<file path="src/rtl/exp_mu_table_reader_if.sv">
`default_nettype none
// ----------------------------------------------------------------------------
// exp_mu_table_reader_if : table-read port and S0*exp(t*mu) output stream.
// Rev 1.0
// ----------------------------------------------------------------------------
interface exp_mu_table_reader_if #(
  parameter int logT = 9
);
  logic            iTableDone;
  logic            oRdEn;
  logic [logT-1:0] oRdAddr;
  logic [17:0]     iRdData;
  logic [17:0]     oData;
  logic [logT-1:0] oT;
  logic            oValid;
  logic            iReady;
  logic            oLast;
  logic            oBusy;

  modport slave (
    input  iTableDone, iRdData, iReady,
    output oRdEn, oRdAddr, oData, oT, oValid, oLast, oBusy
  );

  modport master (
    output iTableDone, iRdData, iReady,
    input  oRdEn, oRdAddr, oData, oT, oValid, oLast, oBusy
  );
endinterface
`default_nettype wire

</file>
<file path="src/rtl/exp_mu_table_reader.sv">
`default_nettype none
// ----------------------------------------------------------------------------
// exp_mu_table_reader : sweeps table t_min..t_max into a ready/valid stream.
// Option EXPMU_RD_PENDING_EN re-arms a sweep requested while busy. Rev 1.0
// ----------------------------------------------------------------------------
module exp_mu_table_reader #(
  parameter int t_min = 171,
  parameter int t_max = 341,
  parameter int logT  = 9
) (
  input  wire logic             CLK,
  input  wire logic             iRST_n,
  exp_mu_table_reader_if.slave  bus
);
  localparam logic [logT-1:0] c_T_MIN = logT'(t_min);
  localparam logic [logT-1:0] c_T_MAX = logT'(t_max);

  typedef enum logic [1:0] {
    IDLE  = 2'd0,
    READ  = 2'd1,
    DRAIN = 2'd2
  } state_t;

  state_t          state_q, state_d;
  logic [logT-1:0] addr_q, addr_d;
  logic            infl_q;
  logic [logT-1:0] infl_t_q;
  logic [17:0]     data_q [2];
  logic [logT-1:0] t_q    [2];
  logic            wptr_q, rptr_q;
  logic [1:0]      cnt_q;

  logic            pop;
  logic            rd_en;
  logic            last_xfer;
  logic [1:0]      occ;
`ifdef EXPMU_RD_PENDING_EN
  logic            pending_q, pending_d;
`endif

  // Occupancy counts the word leaving this cycle as gone, so a full-rate
  // stream keeps one read in flight and one word buffered.
  assign pop       = (cnt_q != 2'd0) && bus.iReady;
  assign occ       = cnt_q + {1'b0, infl_q} - {1'b0, pop};
  assign rd_en     = (state_q == READ) && (occ < 2'd2);
  assign last_xfer = pop && (t_q[rptr_q] == c_T_MAX);

  always_comb begin
    state_d = state_q;
    addr_d  = addr_q;
`ifdef EXPMU_RD_PENDING_EN
    pending_d = pending_q;
    if ((state_q != IDLE) && bus.iTableDone) begin
      pending_d = 1'b1;
    end
`endif
    case (state_q)
      IDLE: begin
        if (bus.iTableDone) begin
          state_d = READ;
          addr_d  = c_T_MIN;
        end
      end
      READ: begin
        if (rd_en) begin
          if (addr_q == c_T_MAX) begin
            state_d = DRAIN;
          end else begin
            addr_d = addr_q + logT'(1);
          end
        end
      end
      DRAIN: begin
        if (last_xfer) begin
`ifdef EXPMU_RD_PENDING_EN
          if (pending_q || bus.iTableDone) begin
            state_d   = READ;
            addr_d    = c_T_MIN;
            pending_d = 1'b0;
          end else begin
            state_d = IDLE;
          end
`else
          state_d = IDLE;
`endif
        end
      end
      default: state_d = IDLE;
    endcase
  end

  always_ff @(posedge CLK or negedge iRST_n) begin
    if (!iRST_n) begin
      state_q   <= IDLE;
      addr_q    <= '0;
      infl_q    <= 1'b0;
      infl_t_q  <= '0;
      data_q[0] <= '0;
      data_q[1] <= '0;
      t_q[0]    <= '0;
      t_q[1]    <= '0;
      wptr_q    <= 1'b0;
      rptr_q    <= 1'b0;
      cnt_q     <= 2'd0;
    end else begin
      state_q <= state_d;
      addr_q  <= addr_d;
      infl_q  <= rd_en;
      if (rd_en) begin
        infl_t_q <= addr_q;
      end
      if (infl_q) begin
        data_q[wptr_q] <= bus.iRdData;
        t_q[wptr_q]    <= infl_t_q;
        wptr_q         <= ~wptr_q;
      end
      if (pop) begin
        rptr_q <= ~rptr_q;
      end
      cnt_q <= cnt_q + {1'b0, infl_q} - {1'b0, pop};
    end
  end

`ifdef EXPMU_RD_PENDING_EN
  always_ff @(posedge CLK or negedge iRST_n) begin
    if (!iRST_n) begin
      pending_q <= 1'b0;
    end else begin
      pending_q <= pending_d;
    end
  end
`endif

  assign bus.oRdEn   = rd_en;
  assign bus.oRdAddr = addr_q;
  assign bus.oValid  = (cnt_q != 2'd0);
  assign bus.oData   = data_q[rptr_q];
  assign bus.oT      = t_q[rptr_q];
  assign bus.oLast   = (cnt_q != 2'd0) && (t_q[rptr_q] == c_T_MAX);
  assign bus.oBusy   = (state_q != IDLE);

endmodule
`default_nettype wire

</file>
<file path="src/flat_wrapper.sv">
// flat-port wrapper written by rule: the top's interface ports become plain ports
module exp_mu_table_reader_flat 
#(
  parameter int t_min = 171,
  parameter int t_max = 341,
  parameter int logT  = 9
)
  (CLK, iRST_n, bus_iTableDone, bus_iRdData, bus_iReady, bus_oRdEn, bus_oRdAddr, bus_oData, bus_oT, bus_oValid, bus_oLast, bus_oBusy);
  exp_mu_table_reader_if #(.logT(logT)) bus_i ();
  input  wire logic CLK;
  input  wire logic iRST_n;
  input wire logic [$bits(bus_i.iTableDone)-1:0] bus_iTableDone;
  input wire logic [$bits(bus_i.iRdData)-1:0] bus_iRdData;
  input wire logic [$bits(bus_i.iReady)-1:0] bus_iReady;
  output wire logic [$bits(bus_i.oRdEn)-1:0] bus_oRdEn;
  output wire logic [$bits(bus_i.oRdAddr)-1:0] bus_oRdAddr;
  output wire logic [$bits(bus_i.oData)-1:0] bus_oData;
  output wire logic [$bits(bus_i.oT)-1:0] bus_oT;
  output wire logic [$bits(bus_i.oValid)-1:0] bus_oValid;
  output wire logic [$bits(bus_i.oLast)-1:0] bus_oLast;
  output wire logic [$bits(bus_i.oBusy)-1:0] bus_oBusy;
  assign bus_i.iTableDone = bus_iTableDone;
  assign bus_i.iRdData = bus_iRdData;
  assign bus_i.iReady = bus_iReady;
  assign bus_oRdEn = bus_i.oRdEn;
  assign bus_oRdAddr = bus_i.oRdAddr;
  assign bus_oData = bus_i.oData;
  assign bus_oT = bus_i.oT;
  assign bus_oValid = bus_i.oValid;
  assign bus_oLast = bus_i.oLast;
  assign bus_oBusy = bus_i.oBusy;
  exp_mu_table_reader #(.t_min(t_min), .t_max(t_max), .logT(logT)) u_core (.CLK(CLK), .iRST_n(iRST_n), .bus(bus_i));
endmodule
</file>
<file path="config.mk">
export PLATFORM = ihp-sg13g2
export DESIGN_NAME = exp_mu_table_reader_flat
export DESIGN_NICKNAME = d
export VERILOG_FILES = /design/src/rtl/exp_mu_table_reader_if.sv /design/src/rtl/exp_mu_table_reader.sv /design/src/flat_wrapper.sv
export SDC_FILE = /design/constraint.sdc
export NUM_CORES = 1
export LEC_CHECK = 0
export BUFFER_PORTS_ARGS = -buffer_cell sg13g2_buf_1
export CAP_MARGIN = 20
export CORE_UTILIZATION = 30
export DETAILED_ROUTE_END_ITERATION = 6
export PLACE_DENSITY_LB_ADDON = 0.1
export SYNTH_ARGS = -nofsm -noshare
export SYNTH_HDL_FRONTEND = slang
export SYNTH_SLANG_ARGS = --single-unit
</file>
<file path="constraint.sdc">
create_clock -name CLK -period 1.3 [get_ports CLK]
set_input_delay 0.26 -clock CLK [delete_from_list [all_inputs] [get_ports CLK]]
set_output_delay 0.26 -clock CLK [all_outputs]
set_load 0.005 [all_outputs]
</file>
Word-level counts from Yosys, hierarchy flattened

Index checks and enable logic that the tools add are counted.

Register bits after elaboration: 79
Bits of input ports: 22
Logic and storage cells: 63

Add/subtract/negate cells: 3
$lt $le $gt $ge: 4
Equality and inequality tests: 9
Multiplexer cells: 21
Bitwise operators: 4
Reductions and logical operators: 11

Operator list:

| kind                                                        | number |
|---|---|
| 2-to-1 mux 18 bit                                           | 4 |
| 2-to-1 mux 9 bit                                            | 7 |
| bitwise mux 36 bit                                          | 1 |
| bitwise mux 18 bit                                          | 1 |
| demux 18 bit (select 1 bit)                                 | 1 |
| == test 9 bit (second input constant)                       | 2 |
| case mux 9 bit (2 select lines)                             | 1 |
| adder 9 x 1 -> 9 bit (second input constant)                | 1 |
| demux 9 bit (select 1 bit)                                  | 1 |
| 2-to-1 mux 2 bit                                            | 4 |
| AND reduction 4 bit                                         | 2 |
| != test 2 bit (second input constant)                       | 3 |
| case mux 2 bit (3 select lines)                             | 1 |
| nonzero test 2 bit                                          | 3 |
| logical AND 1 bit                                           | 5 |
| greater-or-equal comparator 2 bit (second input constant)   | 2 |
| != test 2 x 1 -> 1 bit (second input constant)              | 2 |
| NOT 1 -> 2 bit                                              | 2 |
| adder 2 x 1 -> 2 bit                                        | 1 |
| == test 2 x 1 -> 1 bit (second input constant)              | 1 |
| == test 2 bit (second input constant)                       | 1 |
| logical NOT 2 bit                                           | 1 |
| less-than comparator 2 x 1 -> 1 bit (second input constant) | 1 |
| less-than comparator 2 bit (second input constant)          | 1 |
| other kinds (2)                                             | 3 |

Logic depth before layout (Yosys ltp)

Gate-level depths: netlist (run 1).

Depth after elaboration: 8
Gate-level depth with buffers: 7

Least setup slack after synthesis (run 1)

Ideal clock, no wire load.

Kind: register -> register
Start point: register u_core.infl_q
End point: register u_core.addr_q[6] (netlist: u_core.bus.oRdAddr[6])
Library setup time: 0.122 ns
Arrival: 1.051 ns
Setup slack: 0.127 ns
Cell stages (with the launch flop): 7
Period minus slack after synthesis: 1.173 ns
Cell sequence: dfrbpq_1 > nor2b_1 > mux2_1 > a21o_1 > buf_4 > nor4_2 > mux2_1

Cells in the longest elaborated chain, start to end: 6

Ends and longest elaborated chain:

| item                                    | RTL line                   | text |
|---|---|---|
| start: declaration                      | exp_mu_table_reader.sv:26  | `logic infl_q;` |
| start signal: assignment                | exp_mu_table_reader.sv:108 | `infl_q <= rd_en;` |
| adder 2 x 1 -> 2 bit                    | exp_mu_table_reader.sv:44  | `assign occ = cnt_q + {1'b0, infl_q} - {1'b0, pop};` |
| subtractor 2 x 1 -> 2 bit               | exp_mu_table_reader.sv:44  |  |
| less-than comparator 2 bit              | exp_mu_table_reader.sv:45  | `assign rd_en = (state_q == READ) && (occ < 2'd2);` |
| logical AND 1 bit                       | exp_mu_table_reader.sv:45  |  |
| != test 2 x 1 -> 1 bit (no source line) | --                         |  |
| AND reduction 4 bit (no source line)    | --                         |  |
| end signal: assignment                  | exp_mu_table_reader.sv:107 | `addr_q <= addr_d;` |
| end: declaration                        | exp_mu_table_reader.sv:25  | `logic [logT-1:0] addr_q, addr_d;` |

No other way between the ends.
A chain may end at the register's enable or synchronous reset.

Worst setup path in the final report (run 1)

Start point: register u_core.rptr_q
End point: output bus_oLast

Cells in the longest elaborated chain, start to end: 6

Ends and longest elaborated chain:

| item                                                | RTL line                   | text |
|---|---|---|
| start: declaration                                  | exp_mu_table_reader.sv:30  | `logic wptr_q, rptr_q;` |
| start signal: assignment                            | exp_mu_table_reader.sv:118 | `rptr_q <= ~rptr_q;` |
| NOT 1 -> 2 bit (implied by the code)                | exp_mu_table_reader.sv:139 | `assign bus.oLast = (cnt_q != 2'd0) && (t_q[rptr_q] == c_T_MAX);` |
| 2-to-1 mux 9 bit (implied by the code) (3 in a row) | exp_mu_table_reader.sv:139 |  |
| == test 9 bit                                       | exp_mu_table_reader.sv:139 |  |
| logical AND 1 bit                                   | exp_mu_table_reader.sv:139 |  |
| end: declaration                                    | flat_wrapper.sv:20         | `output wire logic [$bits(bus_i.oLast)-1:0] bus_oLast;` |

No other way between the ends. The select of a mux whose other input is x is not followed.

==> results of run 1 <==
==> cells in the final DEF (no fill, tap or decap), types with 4 or more instances in the layout <==
master,Yosys,final
a21o_1,5,4
a21oi_1,4,4
buf_1,8,88
buf_16,0,18
buf_2,2,23
buf_8,0,7
dfrbpq_1,79,77
inv_1,11,11
mux2_1,87,86
nand2_1,13,13
nand2b_1,4,4
nand4_1,7,7
nor2_1,17,16
o21ai_1,9,9
==> critical path, cell delays in order, from the launching register on <==
cell and delay, ps:
dfrbpq_2 220, buf_8 100, mux2_2 180, inv_1 40
nand4_1 120, nor2_2 100, buf_2 100
==> final timing paths <==
kind	end	cells past startpoint	slack (ps)
worst max-delay path	bus_oLast	6	-100
worst min-delay path	u_core.data_q[34]	2	160
worst max register to register	u_core.state_q[1]	12	-50
worst min register to register	u_core.wptr_q	1	280
max in group asynchronous	u_core.data_q[3]	4	680
min in group asynchronous	u_core.infl_t_q[5]	2	290
==> sequential cells by signal, summed over array words and instances, names as in the netlist <==
signal,cells
u_core.bus.oRdAddr,9
u_core.cnt_q,2
u_core.data_q,36
u_core.infl_q,1
u_core.infl_t_q,9
u_core.rptr_q,1
u_core.state_q,2
u_core.t_q,18
u_core.wptr_q,1
==> power by group <==
part / internal, mW / switching, mW
sequential: 3.29 / 0.0452
clock: 1.84 / 0.770
combinational: 0.619 / 0.397
total: 5.75 / 1.21
==> final cells by class <==
type	instances	area [um^2]
repair buffers	121	1109
clock inverters	1	5.443
inverters	11	65.32
multi-input cells	168	2350
flip-flops and latches	79	3874
fillers	1270	12670
clock buffers	17	749.3
==> metal layers <==
layer / GRT usage / part of all wire
Metal5: 0 / 0
Metal4: 0 / 0
Metal2: 0.1224 / 0.52
Metal3: 0.08926 / 0.48
==> cell families after synthesis <==
logic type | count (synthesis) | share of synthesized area
simple gates | 57 | 0.07793
mux | 87 | 0.2484
buf+inv | 22 | 0.02369
xor+xnor | 4 | 0.009135
flops | 79 | 0.6089
compound gates | 20 | 0.03196
==> metrics by stage <==
step                      setup TNS [ps]  worst slack, ps  hold WS, ps  area (um^2)
after CTS                         -222.8           -139.8        147.8         8143
after global placement            -13.24           -8.096        274.5         7172
after detailed placement          -38.21           -33.30        273.1         7172
after global routing              -478.5           -201.6        124.0         8152
after floorplan                        0            127.2        258.9         6356
final                             -150.6           -101.1        163.7         8152
==> what timing repair did <==
item / CTS / global route
resized for setup: 21 / 9
endpoints found under the setup margin: 25 / 14
endpoints found under the hold margin: 0 / 0
setup buffers: 12 / 0
pin swaps: 5 / 2
==> impl_metrics.json, run 1 <==
{
  "crit_path_end_kind": "output pin",
  "wl_metal3_um": 5757,
  "slew_violations": 0,
  "status": "finished, violations left",
  "setup_viol": 2,
  "num_antenna_cells": 0,
  "fin_crit_ps": 1401,
  "syn-num-nets": 291,
  "worstHoldStart": "bus_iRdData[16]",
  "synth_top_area_share": 0.6089,
  "critPathArrivalTime_ps": 1140,
  "antenna_found_initial": 0,
  "route.detailed.drc": 0,
  "core_area_mm2": 0.02082,
  "drt_iter0_markers": 52,
  "r2r-start": "u_core.t_q[13]",
  "first_pass_iters": 2,
  "drive_above_1_share": 0.1486,
  "powerDensity_mw_per_mm2": 854.0,
  "yosysWarningCount": 1,
  "portBuffers": 61,
  "layoutNonFillerInstCount": 397,
  "wl_metal4_um": 0,
  "floorplan.initialDensity": 0.3052,
  "fin_crit_sh": 1.078,
  "synthTopCellsByCount": "mux2_1 (87), dfrbpq_1 (79), nor2_1 (17)",
  "cts_sinks": 79,
  "viasPerCell": 6.030,
  "grt_max_degree": 17,
  "numCtsBuffers": 17,
  "via_count": 2394,
  "grt_pass1_vias": 2767,
  "htree_num_levels": 4,
  "cts_tree": "built",
  "hpwl_um": 9150,
  "tightest_slew_ps": 242.6,
  "taps": 0,
  "ys_top_cells_by_area": "dfrbpq_1 (61%), mux2_1 (25%), nor2_1 (1.9%)",
  "seq_area_frac_synth": 0.6089,
  "violations": "max-fanout violations, negative setup slack",
  "rows": 38,
  "wl_per_cell_um": 29.98,
  "syn_inst": 269,
  "place_inst": 368,
  "rsz0062_at_grt": "true",
  "startpoint": "u_core.rptr_q",
  "ys_types": 24,
  "syn_area_per_cell_um2": 23.63,
  "synth-seq-cells": 79,
  "hold_path_class": "in2reg",
  "chipWidth_um": 180.6,
  "postRouteAntennaNets": 0,
  "crit_type": "reg2out",
  "insertion_delay_ps": 300,
  "grt_first_pass_wirelength_um": 18910,
  "worstPathMaxFanout": 6,
  "slew_headroom": 0.9032,
  "drt-total-wl_um": 11900,
  "ios": 62,
  "start_kind": "register",
  "yosysMostFrequentCell": "mux2_1",
  "dieHeight_um": 180.6,
  "final_util": 0.3915,
  "cts_buffer_depth": 2,
  "synth_flop_cell": "dfrbpq_1",
  "syn_area_mm2": 0.006356,
  "nNetsFinal": 420,
  "maxCapViolCount": 0,
  "grt_overflow_total": 0,
  "area.growth.synth_to_final_pct": 28.26,
  "gp_congestion": 0.5007,
  "hold_viol": 0,
  "worst_clock_skew_ps": 12.82,
  "setup_slack_ps": -101.1,
  "die_area_mm2": 0.03260,
  "fin_total_pwr_mw": 6.962,
  "p_leak_nw": 850.1,
  "max_freq_ghz": 0.7137,
  "irDropWorstVdd_mv": 4.680,
  "ctsRootBufferMaster": "buf_8",
  "drv_fanout": 1,
  "wl_metal2_um": 6147,
  "track_usage": 0.05207,
  "synth_top_area_cell": "dfrbpq_1",
  "cp.required_ps": 1040,
  "clk_pin_slew_worst_paths_ps": 30,
  "hold_buffers": 0
}
(Power assumes the default switching activity.)
==> run 2: changes to the inputs <==
Settings changed: CORE_UTILIZATION 30 to 57, CTS_BUF_LIST from default to sg13g2_buf_4.
==> impl_metrics.json, run 2 (same netlist as run 1, synthesis figures left out) <==
{
  "maxCapViolCount": 0,
  "hold_viol": 0,
  "hpwl_um": 7895,
  "dieHeight_um": 140.6,
  "crit_type": "reg2out",
  "critPathArrivalTime_ps": 1150,
  "startpoint": "u_core.rptr_q",
  "worstPathMaxFanout": 6,
  "setup_slack_ps": -107.4,
  "powerDensity_mw_per_mm2": 706.1,
  "p_sw_uw": 929.9,
  "layout_common_cells": "mux2_1 (87), buf_1 (85), dfrbpq_1 (77)",
  "holdWs_ps": 172.5,
  "whs_path_depth": 2,
  "fin_crit_ps": 1407,
  "final_common_cell": "mux2_1",
  "insertion_delay_ps": 280,
  "post_dp_cell_area_mm2": 0.007089,
  "violations": "max-fanout violations, negative setup slack",
  "setup_viol": 1,
  "nNetsFinal": 408,
  "r2r_cells": 6,
  "via_count": 2295,
  "die_area_mm2": 0.01977,
  "grt_first_pass_wirelength_um": 16300,
  "start_kind": "register",
  "cts_buffer_depth": 2,
  "wl_per_cell_um": 26.44,
  "crit_path_end_kind": "output pin",
  "reg2reg_to": "u_core.bus.oRdAddr[6]",
  "seqCellArea_mm2": 0.003874,
  "num_antenna_cells": 0,
  "antenna_found_initial": 0,
  "max_freq_ghz": 0.7105,
  "floorplan.initialDensity": 0.5924,
  "htree_num_levels": 4,
  "slew_violations": 0,
  "status": "finished, violations left",
  "p_clk_frac": 0.185,
  "grt_pass1_vias": 2537,
  "intPower_mw": 4.378,
  "combPwrFrac": 0.188,
  "ctsRootBufferMaster": "buf_4",
  "grt_max_degree": 17,
  "area.growth.synth_to_final_pct": 18.27,
  "irDropWorstVdd_mv": 6.138,
  "track_usage": 0.07503,
  "slew_headroom": 0.9029,
  "drt_iter0_markers": 117,
  "portBuffers": 61,
  "cts_tree": "built",
  "ios": 62,
  "final_area_mm2": 0.007517,
  "whs_endpoint": "u_core.data_q[34]",
  "rsz0062_at_grt": "true",
  "r2r_setup_slack_ps": 80,
  "drive_above_1_share": 0.1273,
  "drv_fanout": 1,
  "numCtsBuffers": 17,
  "tightest_slew_ps": 243.6,
  "final_util": 0.7007,
  "switching_share": 0.1752,
  "p_seq_frac": 0.627,
  "first_pass_iters": 4,
  "cp.required_ps": 1040,
  "viasPerCell": 5.961,
  "gp_congestion": 0.4723,
  "clk_pin_slew_worst_paths_ps": 40,
  "multiInputGateArea_mm2": 0.002348,
  "r2r-start": "u_core.infl_q",
  "chipWidth_um": 140.6,
  "largest_reg_flops": 36,
  "postRouteAntennaNets": 0,
  "fin_crit_sh": 1.083,
  "worstHoldStart": "bus_iRdData[16]",
  "taps": 0,
  "cts_sinks": 79,
  "route.detailed.drc": 0,
  "p_leak_nw": 248.6,
  "reg_top3": "u_core.data_q (36), u_core.t_q (18)",
  "drt-total-wl_um": 10180,
  "hold_path_class": "in2reg",
  "grt_overflow_total": 0,
  "fillers": 487,
  "hold_buffers": 0,
  "pre_cts_ws_ps": 11.64,
  "core_area_mm2": 0.01073,
  "worst_clock_skew_ps": 3.814,
  "regMostFlops": "u_core.data_q",
  "rows": 27
}
==> run 2: cell count changes in the layout (fill, tap and decap cells not counted) <==
cell and delta:
mux2_2 -1, inv_2 +1, buf_1 -3, buf_4 +18, buf_16 -16, buf_8 -3, buf_2 -8, mux2_1 +1
inv_4 -1
==> run 2: through the flow <==
step                power, mW  cells  TNS, ps
finish                  5.308    385   -107.4
global route            5.514    385   -666.2
CTS                     5.258    389   -157.4
detailed placement      4.183    361        0
global placement        4.177    361        0
floorplan               3.823    269        0
==> run 2: power by group through the flow <==
stage	clock network (mW)	logic, mW	registers, mW
3_5_place_dp	0	0.833	3.35
4_1_cts	1.01	0.927	3.33
6_report	0.985	0.997	3.33
5_1_grt	1.09	1.09	3.33
3_3_place_gp	0	0.830	3.35
2_1_floorplan	0	0.479	3.34
==> run 2: cell type report <==
cell class / count / area share
sequential: 79 / 0.5153
clock inverter: 1 / 0.0007241
inverter: 11 / 0.008207
clock buffer: 17 / 0.03283
multi-input combinational: 168 / 0.3123
timing repair buffer: 109 / 0.1306
==> run 2: worst max path at each step <==
stage                                  to  slack [ps]  cells after the start
finish                          bus_oLast        -110                      6
global route                    bus_oLast        -280                      6
CTS                             bus_oLast        -120                      6
detailed placement  u_core.bus.oRdAddr[6]          10                      6
global placement    u_core.bus.oRdAddr[7]          40                      8
floorplan           u_core.bus.oRdAddr[6]         130                      6
==> run 2: timing repair <==
action / in CTS / in global routing
pin swaps: 5 / 3
setup endpoints to repair: 22 / 18
setup buffers: 11 / 1
gates resized for setup: 14 / 9
==> run 2: routing by layer <==
layer / vias to the layer above / GRT usage / wire (um)
Metal5: - / 0 / 0
Metal2: 1014 / 0.1972 / 5769
Metal3: 25 / 0.1130 / 4318
Metal4: 0 / 0 / 92
Metal1: 1256 / - / -
==> run 2: worst max-delay path, cell delays in order (launching register included) <==
cell and delay, ps:
dfrbpq_2 230, buf_8 100, nand3_1 70, o21ai_1 90, nand4_1 180, nor2_2 90, buf_2 90
==> run 3: changes to the inputs <==
--- a/constraint.sdc
+++ b/constraint.sdc
@@ -3,2 +3,2 @@
 set_output_delay 0.26 -clock CLK [all_outputs]
-set_load 0.005 [all_outputs]
+set_load 0.01 [all_outputs]
==> impl_metrics.json, run 3 (same netlist as run 1, synthesis figures left out) <==
{
  "wl_metal4_um": 139,
  "start_kind": "register",
  "regMostFlops": "u_core.data_q",
  "floorplan.initialDensity": 0.5924,
  "setup_slack_ps": -107.3,
  "setup_viol": 2,
  "fin_crit_ps": 1407,
  "p_leak_nw": 249.3,
  "grt_overflow_total": 0,
  "gp_congestion": 0.4770,
  "first_pass_iters": 4,
  "setup_tns_ps": -181.8,
  "cp.required_ps": 1040,
  "drive_above_1_share": 0.1388,
  "r2r-start": "u_core.rptr_q",
  "hold_path_class": "in2reg",
  "layout_common_cells": "mux2_1 (87), buf_1 (86), dfrbpq_1 (76)",
  "cp-endpoint": "bus_oLast",
  "insertion_delay_ps": 280,
  "largest_reg_flops": 36,
  "numCtsBuffers": 17,
  "startpoint": "u_core.rptr_q",
  "chipWidth_um": 140.6,
  "final_area_mm2": 0.007550,
  "ios": 62,
  "grtUsagemetal2": 0.2097,
  "cp_cell_sequence": "buf_4 > nand3_1 > o21ai_1 > nand4_1 > nor2_1 > buf_2",
  "reg2reg_to": "u_core.state_q[1]",
  "rows": 27,
  "wl_per_cell_um": 27.32,
  "hold_viol": 0,
  "fin_crit_sh": 1.083,
  "crit_slowest_cell": "dfrbpq_2",
  "nNetsFinal": 412,
  "worstPathMaxFanout": 7,
  "final_common_cell": "mux2_1",
  "slew_headroom": 0.8682,
  "crit_type": "reg2out",
  "crit_buf_inv": 2,
  "via_count": 2342,
  "hold_buffers": 0,
  "num_antenna_cells": 0,
  "status": "finished, violations left",
  "tightest_slew_ps": 330.5,
  "r2r_cells": 11,
  "max_freq_ghz": 0.7106,
  "powerDensity_mw_per_mm2": 695.6,
  "max_stage_delay_ps": 210,
  "drv_fanout": 1,
  "grt_use_metal4": 0,
  "irDropWorstVdd_mv": 8.526,
  "wl_metal2_um": 6072,
  "drt_iter0_markers": 125,
  "fillers": 482,
  "core_area_mm2": 0.01073,
  "cts_buffer_depth": 2,
  "viasPerCell": 6.021,
  "ctsRootBufferMaster": "buf_4",
  "rsz0062_at_grt": "true",
  "r2r_setup_slack_ps": -70,
  "clk_pin_slew_worst_paths_ps": 40,
  "route.detailed.drc": 0,
  "drt-total-wl_um": 10630,
  "worst_clock_skew_ps": 4.396,
  "portBuffers": 61,
  "grt_max_degree": 17,
  "post_dp_cell_area_mm2": 0.007082,
  "grt_pass1_vias": 2615,
  "violations": "max-fanout violations, negative setup slack",
  "htree_num_levels": 4,
  "grt_first_pass_wirelength_um": 17060,
  "wl_metal3_um": 4414,
  "area.growth.synth_to_final_pct": 18.78,
  "reg_top3": "u_core.data_q (36), u_core.t_q (18)",
  "use_metal3": 0.1139,
  "cts_tree": "built",
  "final_util": 0.7037,
  "critPathTopFamily": "simple AND/OR/NAND/NOR gates",
  "top_usage_layer": "Metal2",
  "dieHeight_um": 140.6,
  "crit_path_end_kind": "output pin",
  "taps": 0,
  "antenna_found_initial": 0,
  "cts_sinks": 79,
  "slew_violations": 0,
  "postRouteAntennaNets": 0,
  "cp.depth": 6,
  "maxCapViolCount": 0,
  "die_area_mm2": 0.01977,
  "track_usage": 0.07800,
  "critPathArrivalTime_ps": 1150,
  "hpwl_um": 7987
}
## run 3: cell count changes in the layout (fill, tap and decap cells not counted), sizes merged
cell,delta
buf,+4
## run 3: layer usage
layer   part of all wire  up-vias
Metal5                 0        -
Metal4             0.013        0
Metal3              0.42       33
Metal2              0.57     1060
Metal1                 -     1249
## run 3: where the power goes
group | switching (mW) | internal, mW
combinational | 0.422 | 0.526
clock | 0.504 | 0.478
sequential | 0.0428 | 3.28
## run 3: cell type report
class	instances	area, um^2	share of cell area
Inverter	11	65.32	0.008652
Clock inverter	1	5.443	0.0007210
Multi-Input combinational cell	168	2351	0.3115
Clock buffer	17	246.8	0.03268
Timing Repair Buffer	113	1005	0.1331
Sequential cell	79	3876	0.5133
## run 3: metrics by stage
step	hold slack [ps]	std cells	power [mW]	setup WS [ps]
floorplan	258.9	269	3.874	127.1
global placement	267.6	355	4.204	30.26
detailed placement	291.2	355	4.211	-7.915
CTS	158.2	384	5.254	-105.8
global route	140.8	389	5.455	-256.7
finish	174.4	389	5.251	-107.3
## run 3: worst register-to-register path, delay by kind of cell (launching register included)
family	cells	stage delay, ps
buffers and inverters	7	560
AO/OA/AOI/OAI	2	240
flip-flops	1	210
AND/OR/NAND/NOR	2	250
## run 3: worst min-delay path by stage
| stage | start | slack, ps | cells past startpoint | endpoint |
|---|---|---|---|---|
| after floorplan | u_core.wptr_q | 260 | 1 | u_core.wptr_q |
| after global placement | u_core.wptr_q | 270 | 1 | u_core.wptr_q |
| after detailed placement | u_core.wptr_q | 290 | 1 | u_core.wptr_q |
| after global routing | bus_iRdData[9] | 140 | 2 | u_core.data_q[9] |
| final | bus_iRdData[1] | 170 | 2 | u_core.data_q[19] |
| after CTS | bus_iRdData[15] | 160 | 2 | u_core.data_q[15] |
## run 3: repair_timing
item / CTS / global route
endpoints found under the setup margin: 23 / 24
resized for setup: 18 / 7
pin swaps: 6 / 5
setup buffers: 11 / 6
